[config.mk]
export PLATFORM = ihp-sg13g2
export DESIGN_NAME = trap_commit_unit
export DESIGN_NICKNAME = d
export VERILOG_FILES = /design/src/rtl/trap_commit_unit.sv
export SDC_FILE = /design/constraint.sdc
export NUM_CORES = 1
export LEC_CHECK = 0
export CAP_MARGIN = 5
export CORE_ASPECT_RATIO = 1.1
export CORE_MARGIN = 24
export CORE_UTILIZATION = 60
export DETAILED_ROUTE_END_ITERATION = 10
export DONT_BUFFER_PORTS = 1
export GPL_ROUTABILITY_DRIVEN = 0
export HOLD_SLACK_MARGIN = 0.02
export MAX_ROUTING_LAYER = Metal4
export PLACE_DENSITY = 0.8
export SYNTH_ARGS = -nofsm -noshare
export SYNTH_HDL_FRONTEND = slang
export SYNTH_SLANG_ARGS = --single-unit
[constraint.sdc]
create_clock -name clk -period 3.84 [get_ports clk]
set_clock_uncertainty 0.05 [all_clocks]
set_input_delay 0.192 -clock clk [delete_from_list [all_inputs] [get_ports clk]]
set_output_delay 0.192 -clock clk [all_outputs]
set_load 0.01 [all_outputs]
[src/rtl/trap_commit_unit.sv]
// Writeback-side trap commit sequencer: turns a retiring exception, a pending
// interrupt or an mret into a series of machine-mode CSR writes over a single
// write port, updates the privilege level, then redirects the PC and flushes.
module trap_commit_unit #(
    parameter int XLEN         = 64,
    parameter bit MTVEC_VEC_EN = 1'b1
) (
    input  logic            clk,
    input  logic            rst,
    input  logic            except_wb_except,
    input  logic [XLEN-1:0] except_wb_epc,
    input  logic [XLEN-1:0] except_wb_ecause,
    input  logic [XLEN-1:0] except_wb_etval,
    input  logic            valid_wb,
    input  logic            mret_wb,
    input  logic            int_pending,
    input  logic [3:0]      int_code,
    input  logic [XLEN-1:0] mstatus_i,
    input  logic [XLEN-1:0] mtvec_i,
    input  logic [XLEN-1:0] mepc_i,
    output logic            csr_we,
    output logic [11:0]     csr_waddr,
    output logic [XLEN-1:0] csr_wdata,
    output logic [1:0]      priv_o,
    output logic            stall_pipe,
    output logic            flush_all,
    output logic            redirect_valid,
    output logic [XLEN-1:0] redirect_pc,
    output logic            trap_busy
);

    typedef enum logic [2:0] {
        IDLE, W_EPC, W_CAUSE, W_TVAL, W_STATUS, R_STATUS, REDIRECT
    } state_t;

    localparam logic [11:0] ADDR_MEPC    = 12'h341;
    localparam logic [11:0] ADDR_MCAUSE  = 12'h342;
    localparam logic [11:0] ADDR_MTVAL   = 12'h343;
    localparam logic [11:0] ADDR_MSTATUS = 12'h300;

    state_t          state_q, state_d;
    logic [1:0]      priv_q, priv_d;
    logic [XLEN-1:0] epc_q, epc_d;
    logic [XLEN-1:0] cause_q, cause_d;
    logic [XLEN-1:0] tval_q, tval_d;
    logic [XLEN-1:0] mstatus_q, mstatus_d;
    logic            is_mret_q, is_mret_d;

    logic take_exc, take_int, take_mret;

    // Trigger decode, priority exception > interrupt > mret; bubbles never trap.
    always_comb begin
        take_exc  = valid_wb & except_wb_except;
        take_int  = int_pending & mstatus_i[3] & ~take_exc;
        take_mret = valid_wb & mret_wb & ~take_exc & ~take_int;
    end

    // State and latched trap context registers.
    always_ff @(posedge clk or negedge rst) begin
        if (!rst) begin
            state_q   <= IDLE;
            priv_q    <= 2'b11;
            epc_q     <= '0;
            cause_q   <= '0;
            tval_q    <= '0;
            mstatus_q <= '0;
            is_mret_q <= 1'b0;
        end else begin
            state_q   <= state_d;
            priv_q    <= priv_d;
            epc_q     <= epc_d;
            cause_q   <= cause_d;
            tval_q    <= tval_d;
            mstatus_q <= mstatus_d;
            is_mret_q <= is_mret_d;
        end
    end

    // Next-state, CSR write sequencing and redirect outputs.
    always_comb begin
        logic [XLEN-1:0] st_wr;
        logic [XLEN-1:0] base;

        state_d        = state_q;
        priv_d         = priv_q;
        epc_d          = epc_q;
        cause_d        = cause_q;
        tval_d         = tval_q;
        mstatus_d      = mstatus_q;
        is_mret_d      = is_mret_q;
        csr_we         = 1'b0;
        csr_waddr      = '0;
        csr_wdata      = '0;
        stall_pipe     = 1'b0;
        flush_all      = 1'b0;
        redirect_valid = 1'b0;
        redirect_pc    = '0;
        st_wr          = mstatus_q;
        base           = {mtvec_i[XLEN-1:2], 2'b00};

        case (state_q)
            IDLE: begin
                if (take_exc || take_int || take_mret) begin
                    stall_pipe = 1'b1;
                    flush_all  = 1'b1;
                    mstatus_d  = mstatus_i;
                end
                if (take_exc) begin
                    epc_d     = except_wb_epc;
                    cause_d   = except_wb_ecause;
                    tval_d    = except_wb_etval;
                    is_mret_d = 1'b0;
                    state_d   = W_EPC;
                end else if (take_int) begin
                    // The retiring instruction is not executed; it resumes at its own pc.
                    epc_d     = except_wb_epc;
                    cause_d   = {1'b1, {(XLEN-5){1'b0}}, int_code};
                    tval_d    = '0;
                    is_mret_d = 1'b0;
                    state_d   = W_EPC;
                end else if (take_mret) begin
                    is_mret_d = 1'b1;
                    state_d   = R_STATUS;
                end
            end
            W_EPC: begin
                csr_we    = 1'b1;
                csr_waddr = ADDR_MEPC;
                csr_wdata = {epc_q[XLEN-1:2], 2'b00};
                state_d   = W_CAUSE;
            end
            W_CAUSE: begin
                csr_we    = 1'b1;
                csr_waddr = ADDR_MCAUSE;
                csr_wdata = cause_q;
                state_d   = W_TVAL;
            end
            W_TVAL: begin
                csr_we    = 1'b1;
                csr_waddr = ADDR_MTVAL;
                csr_wdata = tval_q;
                state_d   = W_STATUS;
            end
            W_STATUS: begin
                st_wr[7]     = mstatus_q[3];
                st_wr[3]     = 1'b0;
                st_wr[12:11] = priv_q;
                csr_we       = 1'b1;
                csr_waddr    = ADDR_MSTATUS;
                csr_wdata    = st_wr;
                priv_d       = 2'b11;
                state_d      = REDIRECT;
            end
            R_STATUS: begin
                st_wr[3]     = mstatus_q[7];
                st_wr[7]     = 1'b1;
                st_wr[12:11] = 2'b00;
                csr_we       = 1'b1;
                csr_waddr    = ADDR_MSTATUS;
                csr_wdata    = st_wr;
                priv_d       = mstatus_q[12:11];
                state_d      = REDIRECT;
            end
            REDIRECT: begin
                redirect_valid = 1'b1;
                flush_all      = 1'b1;
                if (is_mret_q) begin
                    redirect_pc = mepc_i;
                end else if (cause_q[XLEN-1] && MTVEC_VEC_EN && (mtvec_i[1:0] == 2'b01)) begin
                    redirect_pc = base + {{(XLEN-6){1'b0}}, cause_q[3:0], 2'b00};
                end else begin
                    redirect_pc = base;
                end
                state_d = IDLE;
            end
            default: state_d = IDLE;
        endcase

        if (state_q != IDLE) begin
            stall_pipe = 1'b1;
        end
    end

    assign priv_o    = priv_q;
    assign trap_busy = (state_q != IDLE);

endmodule

[ihp-sg13g2_excerpts/config.mk]
# Excerpt of ihp-sg13g2/config.mk
# The design's config.mk overrides what is set with ?=.
export DONT_USE_CELLS += \
sg13g2_lgcp_1 \
sg13g2_sighold \
sg13g2_slgcp_1 \
sg13g2_dfrbp_2
export IO_PLACER_V ?= Metal2
export IO_PLACER_H ?= Metal3
export CORE_MARGIN ?= 17.5
export PLACE_DENSITY ?= 0.65
export MIN_ROUTING_LAYER    ?= Metal2
export MAX_ROUTING_LAYER    ?= Metal5
[ihp-sg13g2_excerpts/tech.lef]
# Excerpt of ihp-sg13g2/lef/sg13g2_tech.lef
LAYER Metal2
  TYPE ROUTING ;
  DIRECTION VERTICAL ;
  PITCH 0.48 ;
  WIDTH 0.20 ;
END Metal2
LAYER Metal3
  TYPE ROUTING ;
  DIRECTION HORIZONTAL ;
  PITCH 0.42 ;
  WIDTH 0.20 ;
END Metal3
LAYER Metal4
  TYPE ROUTING ;
  DIRECTION VERTICAL ;
  PITCH 0.48 ;
  WIDTH 0.20 ;
END Metal4
LAYER Metal5
  TYPE ROUTING ;
  DIRECTION HORIZONTAL ;
  PITCH 0.42 ;
  WIDTH 0.20 ;
END Metal5
# Excerpt of ihp-sg13g2/lef/sg13g2_stdcell.lef
SITE CoreSite
  CLASS CORE ;
  SIZE 0.48 BY 3.78 ;
END CoreSite
[ihp-sg13g2_excerpts/setRC.tcl]
# Excerpt of ihp-sg13g2/setRC.tcl
# Resistance in kohm and capacitance in pF, per um of wire. Final timing uses extracted values instead.
set_layer_rc -layer Metal2 -resistance 2.53519E-03 -capacitance 1.69121E-04
set_layer_rc -layer Metal3 -resistance 1.54329E-03 -capacitance 1.82832E-04
set_layer_rc -layer Metal4 -resistance 6.31424E-04 -capacitance 1.66454E-04
set_layer_rc -layer Metal5 -resistance 6.84051E-04 -capacitance 8.57431E-05
set_wire_rc -signal -resistance 2.07259E-03 -capacitance 1.73072E-04
set_wire_rc -clock -resistance 2.48603E-03 -capacitance 1.44812E-04
[ihp-sg13g2_excerpts/cells.lib]
/* An excerpt, not the whole library; the values are those that the flow read. Cells: for some kinds
   of gate, the type with the most total area after synthesis of the first run. It also covers part
   of the worst setup path after synthesis of the first run. Some of that path's arcs have their
   delay table, with only the index points near the path's slews and loads. Where several tables fit
   an arc's edges, the slowest sets its delay; tables that set no delay on this path are left out.
   Further tables are examples, with their first few index points only. Everything else is left out.
   */
/* ihp-sg13g2/lib/sg13g2_stdcell_typ_1p20V_25C.lib */
library (sg13g2_stdcell_typ_1p20V_25C) {
  delay_model : table_lookup;
  capacitive_load_unit (1,pf);
  leakage_power_unit : "1pW";
  time_unit : "1ns";
  voltage_unit : "1V";
  input_threshold_pct_fall : 50;
  input_threshold_pct_rise : 50;
  nom_temperature : 25;
  nom_voltage : 1.2;
  output_threshold_pct_fall : 50;
  output_threshold_pct_rise : 50;
  slew_lower_threshold_pct_fall : 20;
  slew_lower_threshold_pct_rise : 20;
  slew_upper_threshold_pct_fall : 80;
  slew_upper_threshold_pct_rise : 80;
  operating_conditions (sg13g2_stdcell_typ_1p20V_25C) {
    process : 1;
    temperature : 25;
    voltage : 1.2;
  }
  power_lut_template (POWER_7x7ds1) {
    variable_1 : input_transition_time;
    variable_2 : total_output_net_capacitance;
  }
  lu_table_template (TIMING_DELAY_7x7ds1) {
    variable_1 : input_net_transition;
    variable_2 : total_output_net_capacitance;
  }
  power_lut_template (passive_POWER_7x1ds1) {
    variable_1 : input_transition_time;
  }
  cell (sg13g2_a21oi_1) {
    area : 9.072;
    pin (Y) {
      direction : "output";
      function : "!((A1*A2)+B1)";
      max_capacitance : 0.3;
      timing () {
        related_pin : "A2";
        timing_sense : negative_unate;
        timing_type : combinational;
        cell_fall (TIMING_DELAY_7x7ds1) {
          index_1 ("0.0186, 0.0966");
          index_2 ("0.001, 0.0234, 0.039");
          values ( \
            "0.0437264, 0.138243, 0.202253", \
            "0.0725252, 0.175583, 0.240124" \
          );
        }
      }
    }
    pin (A1) {
      direction : "input";
      capacitance : 0.00301392;
    }
    pin (A2) {
      direction : "input";
      capacitance : 0.00304949;
    }
    pin (B1) {
      direction : "input";
      capacitance : 0.00287829;
    }
  }
  cell (sg13g2_a22oi_1) {
    area : 10.8486;
    cell_leakage_power : 138.865;
    pin (Y) {
      direction : "output";
      function : "!((A1*A2)+(B1*B2))";
      max_capacitance : 0.3;
    }
    pin (A1) {
      direction : "input";
      capacitance : 0.00310361;
    }
    pin (A2) {
      direction : "input";
      capacitance : 0.00309569;
    }
    pin (B1) {
      direction : "input";
      capacitance : 0.00303787;
    }
    pin (B2) {
      direction : "input";
      capacitance : 0.00301539;
    }
  }
  cell (sg13g2_and4_1) {
    area : 14.5152;
    pin (X) {
      direction : "output";
      function : "(A*B*C*D)";
      max_capacitance : 0.3;
      timing () {
        related_pin : "D";
        timing_sense : positive_unate;
        timing_type : combinational;
        cell_rise (TIMING_DELAY_7x7ds1) {
          index_1 ("0.0186, 0.0966, 0.174");
          index_2 ("0.001, 0.0234");
          values ( \
            "0.139669, 0.222515", \
            "0.167619, 0.250848", \
            "0.188147, 0.272422" \
          );
        }
      }
    }
    pin (A) {
      direction : "input";
      capacitance : 0.00236977;
    }
    pin (B) {
      direction : "input";
      capacitance : 0.00249579;
    }
    pin (C) {
      direction : "input";
      capacitance : 0.00249119;
    }
    pin (D) {
      direction : "input";
      capacitance : 0.00249915;
    }
  }
  cell (sg13g2_buf_2) {
    area : 9.072;
    pin (X) {
      direction : "output";
      function : "A";
      max_capacitance : 0.6;
      timing () {
        related_pin : "A";
        timing_sense : positive_unate;
        timing_type : combinational;
        cell_rise (TIMING_DELAY_7x7ds1) {
          index_1 ("0.0186, 0.0966");
          index_2 ("0.001, 0.0468");
          values ( \
            "0.0560683, 0.126202", \
            "0.0935084, 0.164723" \
          );
        }
      }
    }
    pin (A) {
      direction : "input";
      capacitance : 0.00261926;
    }
  }
  cell (sg13g2_dfrbpq_1) {
    area : 48.9888;
    cell_leakage_power : 510.516;
    pin (Q) {
      direction : "output";
      function : "IQ";
      max_capacitance : 0.3;
    }
    pin (CLK) {
      direction : "input";
      capacitance : 0.00276968;
      internal_power () {
        rise_power (passive_POWER_7x1ds1) {
          index_1 ("0.0186, 0.0966, 0.174");
          values ( \
            "0.0110468, 0.0106605, 0.0106869" \
          );
        }
      }
    }
    pin (D) {
      direction : "input";
      capacitance : 0.00141962;
    }
    pin (RESET_B) {
      direction : "input";
      capacitance : 0.00508666;
    }
    ff (IQ,IQN) {
      clear : "RESET_B'";
      clocked_on : "CLK";
      next_state : "D";
    }
  }
  cell (sg13g2_mux2_1) {
    area : 18.144;
    cell_leakage_power : 246.339;
    pin (X) {
      direction : "output";
      function : "(!S*A0)+(S*A1)";
      max_capacitance : 0.3;
      internal_power () {
        related_pin : "S";
        rise_power (POWER_7x7ds1) {
          index_1 ("0.0186, 0.0966");
          index_2 ("0.001, 0.0234");
          values ( \
            "0.00907677, 0.00945737", \
            "0.00898543, 0.00934673" \
          );
        }
      }
    }
    pin (A0) {
      direction : "input";
      capacitance : 0.00278055;
    }
    pin (A1) {
      direction : "input";
      capacitance : 0.00288461;
    }
    pin (S) {
      direction : "input";
      capacitance : 0.00505031;
    }
  }
  cell (sg13g2_nor4_2) {
    area : 21.7728;
    pin (Y) {
      direction : "output";
      function : "!(A+B+C+D)";
      max_capacitance : 0.6;
      timing () {
        related_pin : "C";
        timing_sense : negative_unate;
        timing_type : combinational;
        cell_rise (TIMING_DELAY_7x7ds1) {
          index_1 ("0.0186, 0.0966");
          index_2 ("0.001, 0.0468");
          values ( \
            "0.0914896, 0.366506", \
            "0.115165, 0.392629" \
          );
        }
      }
    }
    pin (A) {
      direction : "input";
      capacitance : 0.00575888;
    }
    pin (B) {
      direction : "input";
      capacitance : 0.00571716;
    }
    pin (C) {
      direction : "input";
      capacitance : 0.00567206;
    }
    pin (D) {
      direction : "input";
      capacitance : 0.00553397;
    }
  }
  cell (sg13g2_o21ai_1) {
    area : 9.072;
    cell_leakage_power : 126.64;
    pin (Y) {
      direction : "output";
      function : "!((A1+A2)*B1)";
      max_capacitance : 0.3;
    }
    pin (A1) {
      direction : "input";
      capacitance : 0.00337155;
    }
    pin (A2) {
      direction : "input";
      capacitance : 0.0033406;
    }
    pin (B1) {
      direction : "input";
      capacitance : 0.00320963;
    }
  }
  cell (sg13g2_or3_1) {
    area : 12.7008;
    pin (X) {
      direction : "output";
      function : "(A+B+C)";
      max_capacitance : 0.3;
      timing () {
        related_pin : "C";
        timing_sense : positive_unate;
        timing_type : combinational;
        cell_fall (TIMING_DELAY_7x7ds1) {
          index_1 ("0.0186, 0.0966");
          index_2 ("0.001, 0.0234");
          values ( \
            "0.11264, 0.18736", \
            "0.141305, 0.216676" \
          );
        }
      }
    }
    pin (A) {
      direction : "input";
      capacitance : 0.00259423;
    }
    pin (B) {
      direction : "input";
      capacitance : 0.00252763;
    }
    pin (C) {
      direction : "input";
      capacitance : 0.00240308;
    }
  }
  cell (sg13g2_xnor2_1) {
    area : 14.5152;
    pin (Y) {
      direction : "output";
      function : "!(A^B)";
      max_capacitance : 0.3;
      timing () {
        related_pin : "B";
        timing_sense : positive_unate;
        timing_type : combinational;
        when : "A";
        cell_rise (TIMING_DELAY_7x7ds1) {
          index_1 ("0.0966, 0.174, 0.3294");
          index_2 ("0.001, 0.0234");
          values ( \
            "0.100331, 0.168662", \
            "0.121679, 0.190904", \
            "0.151833, 0.223555" \
          );
        }
      }
    }
    pin (A) {
      direction : "input";
      capacitance : 0.00562179;
    }
    pin (B) {
      direction : "input";
      capacitance : 0.00508831;
    }
  }
}
The excerpt's cells in the synthesized netlist of the first run
{"cell": "dfrbpq_1", "n": 260, "area_um2": 12737.1}
{"cell": "mux2_1", "n": 165, "area_um2": 2993.8}
{"cell": "a22oi_1", "n": 217, "area_um2": 2354.1}
{"cell": "o21ai_1", "n": 102, "area_um2": 925.3}
{"cell": "xnor2_1", "n": 50, "area_um2": 725.8}
{"cell": "nor4_2", "n": 33, "area_um2": 718.5}
{"cell": "a21oi_1", "n": 65, "area_um2": 589.7}
{"cell": "buf_2", "n": 34, "area_um2": 308.4}
{"cell": "and4_1", "n": 7, "area_um2": 101.6}
{"cell": "or3_1", "n": 3, "area_um2": 38.1}
{"cell": "other types (23)", "n": 460, "area_um2": 3581.6}
{"cell": "all cells", "n": 1396, "area_um2": 25074.1}

Slew, load and delay along the worst setup path after synthesis of the first run
No wires, ideal clock.
{"block": "synth_path_start", "kind": "input-to-output", "port_arrival_ns": 0.1920}
{"cell": "and4_1", "pins": "D -> X", "edges": "rise -> rise", "input_transition_ns": 0.0000, "fanout": 1, "output_load_pF": 0.0027, "arc_delay_ns": 0.1392, "out_arrival_ns": 0.3312}
{"cell": "buf_2", "pins": "A -> X", "edges": "rise -> rise", "input_transition_ns": 0.0373, "fanout": 4, "output_load_pF": 0.0123, "arc_delay_ns": 0.0824, "out_arrival_ns": 0.4135}
{"cell": "nand4_1", "pins": "C -> Y", "edges": "rise -> fall", "input_transition_ns": 0.0376, "fanout": 1, "output_load_pF": 0.0036, "arc_delay_ns": 0.1058, "out_arrival_ns": 0.5193}
{"cell": "buf_4", "pins": "A -> X", "edges": "fall -> fall", "input_transition_ns": 0.0804, "fanout": 10, "output_load_pF": 0.0488, "arc_delay_ns": 0.1256, "out_arrival_ns": 0.6449}
{"cell": "or3_1", "pins": "C -> X", "edges": "fall -> fall", "input_transition_ns": 0.0525, "fanout": 1, "output_load_pF": 0.0036, "arc_delay_ns": 0.1336, "out_arrival_ns": 0.7786}
{"cell": "buf_4", "pins": "A -> X", "edges": "fall -> fall", "input_transition_ns": 0.0361, "fanout": 3, "output_load_pF": 0.0198, "arc_delay_ns": 0.0839, "out_arrival_ns": 0.8625}
{"cell": "buf_8", "pins": "A -> X", "edges": "fall -> fall", "input_transition_ns": 0.0306, "fanout": 10, "output_load_pF": 0.0564, "arc_delay_ns": 0.0883, "out_arrival_ns": 0.9508}
{"cell": "nor4_2", "pins": "C -> Y", "edges": "fall -> rise", "input_transition_ns": 0.0368, "fanout": 1, "output_load_pF": 0.0051, "arc_delay_ns": 0.1217, "out_arrival_ns": 1.0726}
{"cell": "xnor2_1", "pins": "B -> Y", "edges": "rise -> rise", "input_transition_ns": 0.1137, "fanout": 1, "output_load_pF": 0.0031, "arc_delay_ns": 0.1114, "out_arrival_ns": 1.1840}
{"cell": "a21oi_1", "pins": "A2 -> Y", "edges": "rise -> fall", "input_transition_ns": 0.0714, "fanout": 1, "output_load_pF": 0.0100, "arc_delay_ns": 0.1035, "out_arrival_ns": 1.2875}
{"block": "synth_path_end", "arrival_time_ns": 1.2875, "required_time_ns": 3.5980, "slack_ns": 2.3105}

==> results.yml, run 1 <==
outcome:
  status: "complete, but fails checks"
  violations: "negative hold slack"
final_layout:
  fin_util_pct: 75.69
  drive_above_1_share_pct: 4.980
  nNetsFinal: 2115
  fillers: 1377
  final_area_sq_um: 31220
  diodes: 0
  area_growth_pct: 24.49
sta:
  finalCritPeriodShare_pct: 70.62
  slew_viol_final: 0
  worst_pin_slew_ns: 0.6539
  drv_fanout: 0
  slew_headroom_pct: 73.92
  finalSetupViolCount: 0
  fmax_ghz: 0.3688
  finalCriticalPeriod_ns: 2.712
  rsz0062_at_grt: "false"
  holdWs_ns: -0.02083
  report.final.hold_viol_count: 11
  fin_setup_tns_ns: 0
clock_network:
  clockRootBuffer: "buf_8"
  clk_latency_ns: 0.30
  hold_buffers: 250
  cts.sinks: 260
  clk_path_buf_depth: 3
  postCtsSetupRepairBufs: 0
  cts_resized: 0
  cts_tree: "done"
  cts_buffers: 42
  h-tree-depth: 3
  clk_pin_slew_ns: 0.03
floorplanning:
  die_y_microns: 262.4
  fp.dieArea_sq_um: 63760
  start_util_pct: 60.80
  row_count: 56
  die_w_microns: 242.9
  io_pins: 541
  core_area_sq_um: 41250
  nWellTaps: 0
detailed_routing:
  wire_per_inst_microns: 46.88
  vias_per_cell: 7.771
  drc: 0
  postRouteAntennaNets: 0
  vias: 13420
  dr.pass1.iters: 5
  drtIter0Drc: 1650
  finalWirelength_microns: 80960
power_and_ir_drop:
  power_leakage_uw: 0.9544
  ir_worst_vdd_mv: 9.565
  powerDensity_nw_per_um2: 376.2
logic_synthesis:
  yosysMostFrequentCell: "dfrbpq_1"
  syn_area_per_cell_sq_um: 17.97
  synth_area_leader_cell: "dfrbpq_1"
  synthTopCellsByArea: "dfrbpq_1 51%, mux2_1 12%, a22oi_1 9.4%"
  synth_common_cells: "260 x dfrbpq_1, 217 x a22oi_1, 165 x mux2_1"
  ys.flop_type: "dfrbpq_1"
  synth_top_area_share_pct: 50.80
  netlist_area_sq_um: 25080
  syn-instance-count: 1396
  synth-seq-cells: 260
  ys_seq_area_share_pct: 50.80
  yosysWarnings: 1
  synthDistinctLibCells: 33
worst_setup_path:
  arrival_ns: 2.47
  cp-start-kind: "register"
  cp_max_fo: 8
  path_cells: "buf_1 > nor2b_1 > nand2_1 > inv_1 > buf_1 > buf_1 > buf_1 > buf_1 > o21ai_1 > a21oi_1"
  cp.required_ns: 3.60
  worstReg2RegStart: "state_q[0]"
  timing.rr.end: "tval_q[11]"
  r2r_cells: 9
  cp-end-kind: "output port"
  critPathSlowestCell: "dfrbpq_1"
  path_common_cell: "buf_1"
  slowest_delay_ns: 0.26
  worstSetupPathType: "reg2out"
  rrSetupSlack_ns: 1.21
place:
  place_area_sq_um: 25090
  portBuffers: 0
  hpwl_microns: 52760
min_path:
  hold_path.class: "in2async"
global_route:
  grt_pass1_wl_microns: 113500
  grt_use_total_pct: 21.94
  antenna_found_initial: 0
  overflow: 0
  grt_max_degree: 261
  grt_pass1_vias: 13050
flow_run:
  drv_cap: 0
-- metal layers --
layer	vias to the layer above	track usage (%)	wire (microns)
Metal5	-	-	0
Metal4	0	1.936	7871
Metal3	1061	23.77	35310
Metal2	6551	39.66	37780
Metal1	5808	-	-
-- cells in the final DEF, fill, tap and decap left out, drive strengths merged --
cell type / instances
nor4: 37
dlygate4sd3: 251
a22oi: 217
nor2b: 10
o21ai: 102
xnor2: 50
nand4: 12
xor2: 11
nor2: 24
a21oi: 67
nand3b: 3
and2: 13
tielo: 7
or3: 3
and3: 6
a21o: 1
buf: 203
and4: 7
nand3: 19
mux2: 165
nand2b: 1
inv: 149
or2: 5
a221oi: 4
nor3: 9
or4: 2
dfrbpq: 260
nand2: 89
-- sequential cells by signal (all words and copies together), names as in the netlist --
name and count:
tval_q 64, epc_q 62, cause_q 64, state_q 3
is_mret_q 1, priv_o 2, mstatus_q 64
-- critical path, delay by kind of cell, from the launching register on --
| family | cells | cell delay (ns) |
|---|---|---|
| flops | 1 | 0.26 |
| buf+inv | 6 | 1.24 |
| simple gates | 2 | 0.38 |
| compound gates | 2 | 0.29 |
-- worst max path at each step --
stage,start,endpoint,slack (ns),depth (start not counted)
2_1_floorplan,mtvec_i[24],redirect_pc[56],2.31,10
3_3_place_gp,state_q[0],cause_q[30],1.45,9
3_5_place_dp,state_q[0],cause_q[41],1.40,9
4_1_cts,state_q[2],redirect_pc[53],1.25,10
5_1_grt,state_q[2],redirect_pc[52],0.92,10
6_report,state_q[2],redirect_pc[52],1.13,10
-- area by class of cell --
cell class	count	area, sq um	area share (%)
tie cells	7	50.80	0.1627
flip-flops and latches	260	12740	40.79
multi-input cells	857	10380	33.23
inverters	148	805.6	2.580
clock inverters	1	10.89	0.03487
clock buffers	49	2027	6.491
repair buffers	405	5216	16.71
-- metrics by stage --
step                      std cells  total power (uW)  worst slack, ns
after floorplan                1402              7810            2.310
after global placement         1426              8527            1.449
after detailed placement       1426              8651            1.404
after CTS                      1726             11320            1.252
after global routing           1727             12120           0.9184
final                          1727             11750            1.128
-- kinds of logic after synthesis --
kind of cell           Yosys count  synth area share, %
flip-flops                     260                50.80
AO/OA/AOI/OAI                  391                15.83
other                            1              0.02894
multiplexers                   165                11.94
buffers and inverters          278                7.822
AND/OR/NAND/NOR                240                10.05
XOR/XNOR                        61                3.531
-- power breakdown --
| group | total [uW] | internal (uW) | switching, uW |
|---|---|---|---|
| Clock | 2540 | 1680 | 862 |
| Sequential | 5850 | 5300 | 544 |
| Combinational | 3350 | 1350 | 2010 |
(Power assumes the default switching activity.)
==> run 2, diff against run 1 <==
==> constraint.sdc (replaced) <==
create_clock -name clk -period 2.59 [get_ports clk]
set_clock_uncertainty 0.05 [all_clocks]
set_input_delay 0.1295 -clock clk [delete_from_list [all_inputs] [get_ports clk]]
set_output_delay 0.1295 -clock clk [all_outputs]
set_load 0.01 [all_outputs]
==> results.yml, run 2 (synthesized netlist as in run 1, its figures left out) <==
outcome:
  status: "complete, but fails checks"
  violations: "negative hold slack"
power_and_ir_drop:
  swShare_pct: 29.91
  pwr-share-comb_pct: 29.2
  switching_power_uw: 5292
  totalPowerFinal_uw: 17700
  powerDensity_nw_per_um2: 561.1
  p_int_uw: 12400
  ir_worst_vdd_mv: 7.853
  power_leakage_uw: 0.9312
  sequentialPowerShare_pct: 49.3
  clock_power_share_pct: 21.5
floorplanning:
  fp.dieArea_sq_um: 63760
  row_count: 56
  die_w_microns: 242.9
  nWellTaps: 0
  start_util_pct: 60.80
  io_pins: 541
  die_y_microns: 262.4
  core_area_sq_um: 41250
global_route:
  overflow: 0
  grt_use_total_pct: 22.53
  grt_pass1_vias: 13150
  antenna_found_initial: 0
  grt_pass1_wl_microns: 116200
  grt_max_degree: 250
detailed_routing:
  wl_metal2_microns: 39060
  vias: 14170
  finalWirelength_microns: 86420
  wire_per_inst_microns: 49.30
  dr.pass1.iters: 5
  drtIter0Drc: 1855
  vias_per_cell: 8.082
  postRouteAntennaNets: 0
  wl_metal4_microns: 10470
  drc: 0
  wl_metal3_microns: 36890
sta:
  rsz0062_at_grt: "false"
  report.final.hold_viol_count: 41
  finalCriticalPeriod_ns: 2.288
  fin_setup_tns_ns: 0
  finalCritPeriodShare_pct: 88.32
  slew_viol_final: 0
  fmax_ghz: 0.4371
  worst_pin_slew_ns: 0.6132
  finalSetupViolCount: 0
  drv_fanout: 0
  holdWs_ns: -0.07142
  slew_headroom_pct: 75.54
worst_setup_path:
  arrival_ns: 2.11
  path_common_cell: "buf_1"
  cp.required_ns: 2.41
  slowest_delay_ns: 0.26
  critPathSlowestCell: "dfrbpq_1"
  r2r_cells: 8
  cp-end-kind: "output port"
  crit_buf_inv: 4
  cp_max_fo: 8
  cp.depth: 8
  worst_path_dominant_cell_family: "buffers and inverters"
  worstSetupPathType: "reg2out"
  cp-start-kind: "register"
  path_cells: "buf_1 > nor2b_1 > nand2_1 > inv_1 > buf_1 > buf_1 > o21ai_1 > a21oi_1"
min_path:
  hold_path.class: "in2async"
place:
  portBuffers: 0
  hpwl_microns: 52940
  dpl.cell_count: 1441
final_layout:
  instances_no_fill: 1753
  drive_above_1_share_pct: 5.762
  mostFrequentLayoutCells: "260 x dfrbpq_1, 260 x dlygate4sd3_1, 217 x a22oi_1, 165 x mux2_1, 156 x buf_1"
  top_regs: "cause_q x64, mstatus_q x64, tval_q x64"
  fin_util_pct: 76.46
  area_growth_pct: 25.75
  nNetsFinal: 2141
  diodes: 0
flow_run:
  drv_cap: 0
clock_network:
  cts.sinks: 260
  h-tree-depth: 3
  clk_pin_slew_ns: 0.03
  clockRootBuffer: "buf_8"
  cts_tree: "done"
  clk_latency_ns: 0.30
  cts_buffers: 42
  clk_path_buf_depth: 3
  cts_resized: 0
  postCtsSetupRepairBufs: 0
  hold_buffers: 259
[run 2: cell types whose count changed in the layout (fill, tap and decap cells not counted)]
cell	previous run	this run
buf_2	0	13
dlygate4sd3_1	251	260
buf_1	154	156
buf_4	0	1
buf_8	9	10
[run 2: final timing paths]
path / start / endpoint / slack (ns)
hold / removal: rst / epc_q[14] / -0.07
hold reg to reg: epc_q[49] / epc_q[49] / 0.27
setup reg to reg: state_q[0] / cause_q[24] / 0.41
setup / recovery: state_q[2] / redirect_pc[54] / 0.30
max in group asynchronous: rst / tval_q[13] / 1.71
min in group clk: valid_wb / is_mret_q / 0.10
[run 2: per-layer routing]
metal / vias to the layer above / part of all wire [%] / track usage, %
Metal1: 5861 / - / -
Metal5: - / 0 / -
Metal3: 1361 / 43 / 24.39
Metal2: 6945 / 45 / 40.52
Metal4: 0 / 12 / 2.220
[run 2: worst register-to-register path: cells and delay by family, from the launching register on]
kind            cells  stage delay [ns]
buf+inv             5             0.95
flops               1             0.25
compound gates      1             0.13
simple gates        2             0.65
[run 2: cell type report]
type                       count  area (sq um)
sequential                   260         12740
multi-input combinational    857         10380
fill                        1392          9711
timing repair buffer         431          5534
clock buffer                  49          2027
inverter                     148         805.6
tie                            7         50.80
clock inverter                 1         10.89
[run 2: power by group through the flow]
stage / Combinational (uW) / Sequential [uW] / Clock, uW
floorplan: 3300 / 8280 / 0
global placement: 4210 / 8470 / 0
detailed placement: 4330 / 8530 / 0
CTS: 4640 / 8510 / 3700
global route: 5480 / 8800 / 3920
finish: 5160 / 8720 / 3810
[run 2: stage by stage]
stage / worst slack (ns) / area [sq um]
final: 0.3024 / 31540
after global routing: 0.1526 / 31540
after CTS: 0.3368 / 31510
after detailed placement: 0.5739 / 25240
after global placement: 0.5315 / 25240
after floorplan: 1.159 / 25130
==> run 3, diff against run 2 <==
--- a/config.mk
+++ b/config.mk
@@ -8,13 +8,13 @@
 export CAP_MARGIN = 5
 export CORE_ASPECT_RATIO = 1.1
 export CORE_MARGIN = 24
-export CORE_UTILIZATION = 60
+export CORE_UTILIZATION = 53
 export DETAILED_ROUTE_END_ITERATION = 10
 export DONT_BUFFER_PORTS = 1
 export GPL_ROUTABILITY_DRIVEN = 0
 export HOLD_SLACK_MARGIN = 0.02
 export MAX_ROUTING_LAYER = Metal4
-export PLACE_DENSITY = 0.8
+export PLACE_DENSITY = 0.72
 export SYNTH_ARGS = -nofsm -noshare
 export SYNTH_HDL_FRONTEND = slang
 export SYNTH_SLANG_ARGS = --single-unit
==> results.yml, run 3 (synthesized netlist as in run 1, its figures left out) <==
floorplanning:
  io_pins: 541
  die_y_microns: 276.2
  start_util_pct: 54.24
  row_count: 59
  core_area_sq_um: 46250
  nWellTaps: 0
  die_w_microns: 255.4
  fp.dieArea_sq_um: 70540
clock_network:
  clockRootBuffer: "buf_8"
  clk_path_buf_depth: 3
  clk_latency_ns: 0.31
  cts_buffers: 42
  cts.sinks: 260
  cts_tree: "done"
  h-tree-depth: 3
  clk_pin_slew_ns: 0.03
  postCtsSetupRepairBufs: 0
detailed_routing:
  drc: 0
  wl_metal3_microns: 35720
  drtIter0Drc: 1308
  vias_per_cell: 7.613
  wl_metal2_microns: 38930
  finalWirelength_microns: 81530
  dr.pass1.iters: 5
  wire_per_inst_microns: 46.45
  postRouteAntennaNets: 0
  vias: 13360
  wl_metal4_microns: 6870
outcome:
  status: "complete, but fails checks"
  violations: "negative hold slack"
power_and_ir_drop:
  powerDensity_nw_per_um2: 551.6
  p_int_uw: 12410
  ir_worst_vdd_mv: 8.868
  pwr-share-comb_pct: 28.8
  swShare_pct: 28.82
  totalPowerFinal_uw: 17440
  sequentialPowerShare_pct: 49.5
  clock_power_share_pct: 21.8
  power_leakage_uw: 1.227
  switching_power_uw: 5027
worst_setup_path:
  path_common_cell: "buf_1"
  crit_buf_inv: 6
  cp-start-kind: "register"
  worst_path_dominant_cell_family: "buffers and inverters"
  arrival_ns: 2.23
  cp-end-kind: "output port"
  cp.required_ns: 2.41
  cp_max_fo: 8
  critPathSlowestCell: "dfrbpq_1"
  path_cells: "nor2b_1 > nand2_1 > inv_1 > buf_8 > buf_1 > buf_1 > buf_1 > buf_1 > o21ai_1 > a21oi_1"
  slowest_delay_ns: 0.26
  worstSetupPathType: "reg2out"
final_layout:
  mostFrequentLayoutCells: "262 x dlygate4sd3_1, 260 x dfrbpq_1, 217 x a22oi_1, 165 x mux2_1, 152 x buf_1"
  nNetsFinal: 2143
  area_growth_pct: 26.07
  fin_util_pct: 68.38
  final_common_cell: "dlygate4sd3_1"
  drive_above_1_share_pct: 5.983
  instances_no_fill: 1755
  top_regs: "cause_q x64, mstatus_q x64, tval_q x64"
  diodes: 0
place:
  hpwl_microns: 54780
  portBuffers: 0
  dpl.cell_count: 1433
sta:
  worst_pin_slew_ns: 0.6417
  drv_fanout: 0
  slew_viol_final: 0
  fin_setup_tns_ns: 0
  rsz0062_at_grt: "false"
  report.final.hold_viol_count: 46
  holdWs_ns: -0.07468
  slew_headroom_pct: 74.41
  finalCriticalPeriod_ns: 2.410
  finalCritPeriodShare_pct: 93.06
  finalSetupViolCount: 0
  fmax_ghz: 0.4149
global_route:
  overflow: 0
  grt_pass1_wl_microns: 113600
  grt_use_total_pct: 20.00
  grt_pass1_vias: 12880
  grt_max_degree: 205
  antenna_found_initial: 0
flow_run:
  drv_cap: 0
min_path:
  hold_path.class: "in2async"
run 3: changes by cell type in the layout (fill, tap and decap cells not counted), sizes merged:
cell | before | now
dlygate4sd3 | 260 | 262
run 3: worst register-to-register path, stage by stage, from the launching register on:
cell and delay (ns):
dfrbpq_1 0.17, buf_1 0.16, nor3_1 0.25, inv_1 0.23
nor2_1 0.54, buf_1 0.30, buf_1 0.23, a22oi_1 0.15
inv_1 0.07
run 3: layout make-up:
| type | instances | area [sq um] |
|---|---|---|
| Inverter | 148 | 805.6 |
| Tie cell | 7 | 50.80 |
| Fill cell | 1855 | 14620 |
| Sequential cell | 260 | 12740 |
| Clock buffer | 49 | 2027 |
| Multi-Input combinational cell | 857 | 10380 |
| Timing Repair Buffer | 433 | 5614 |
| Clock inverter | 1 | 10.89 |
run 3: per-stage QoR:
stage | cell area, sq um | worst slack (ns)
3_3_place_gp | 25230 | 0.5335
6_report | 31620 | 0.1796
4_1_cts | 31550 | 0.2534
2_1_floorplan | 25130 | 1.159
5_1_grt | 31620 | 0.003382
3_5_place_dp | 25230 | 0.5023
run 3: worst paths after layout:
kind	startpoint	endpoint	slack [ns]	cells past startpoint
max in group asynchronous	rst	mstatus_q[7]	1.23	4
max	state_q[0]	redirect_pc[44]	0.18	10
min reg2reg	tval_q[39]	tval_q[39]	0.26	2
min in group clk	valid_wb	is_mret_q	0.04	3
min	rst	mstatus_q[17]	-0.07	0
max reg2reg	state_q[1]	tval_q[20]	0.31	8
run 3: power by group through the flow:
stage,logic (uW),clock network [uW],registers [uW]
2_1_floorplan,3300,0,8280
3_3_place_gp,4330,0,8470
3_5_place_dp,4430,0,8500
4_1_cts,4720,3720,8480
5_1_grt,5400,3910,8730
6_report,5020,3800,8620
run 3: per-layer routing:
| metal | track usage (%) | vias up | part of all wire, % |
|---|---|---|---|
| Metal4 | 1.163 | 0 | 8.4 |
| Metal3 | 21.84 | 912 | 44 |
| Metal1 | - | 5867 | - |
| Metal2 | 36.52 | 6581 | 48 |
| Metal5 | - | - | 0 |
run 3: repair_timing:
action                                  4_1_cts  5_1_grt
resized for setup                             0        0
hold buffers                                262        0
endpoints found under the setup margin        0        0
hold endpoints to repair                    266        0
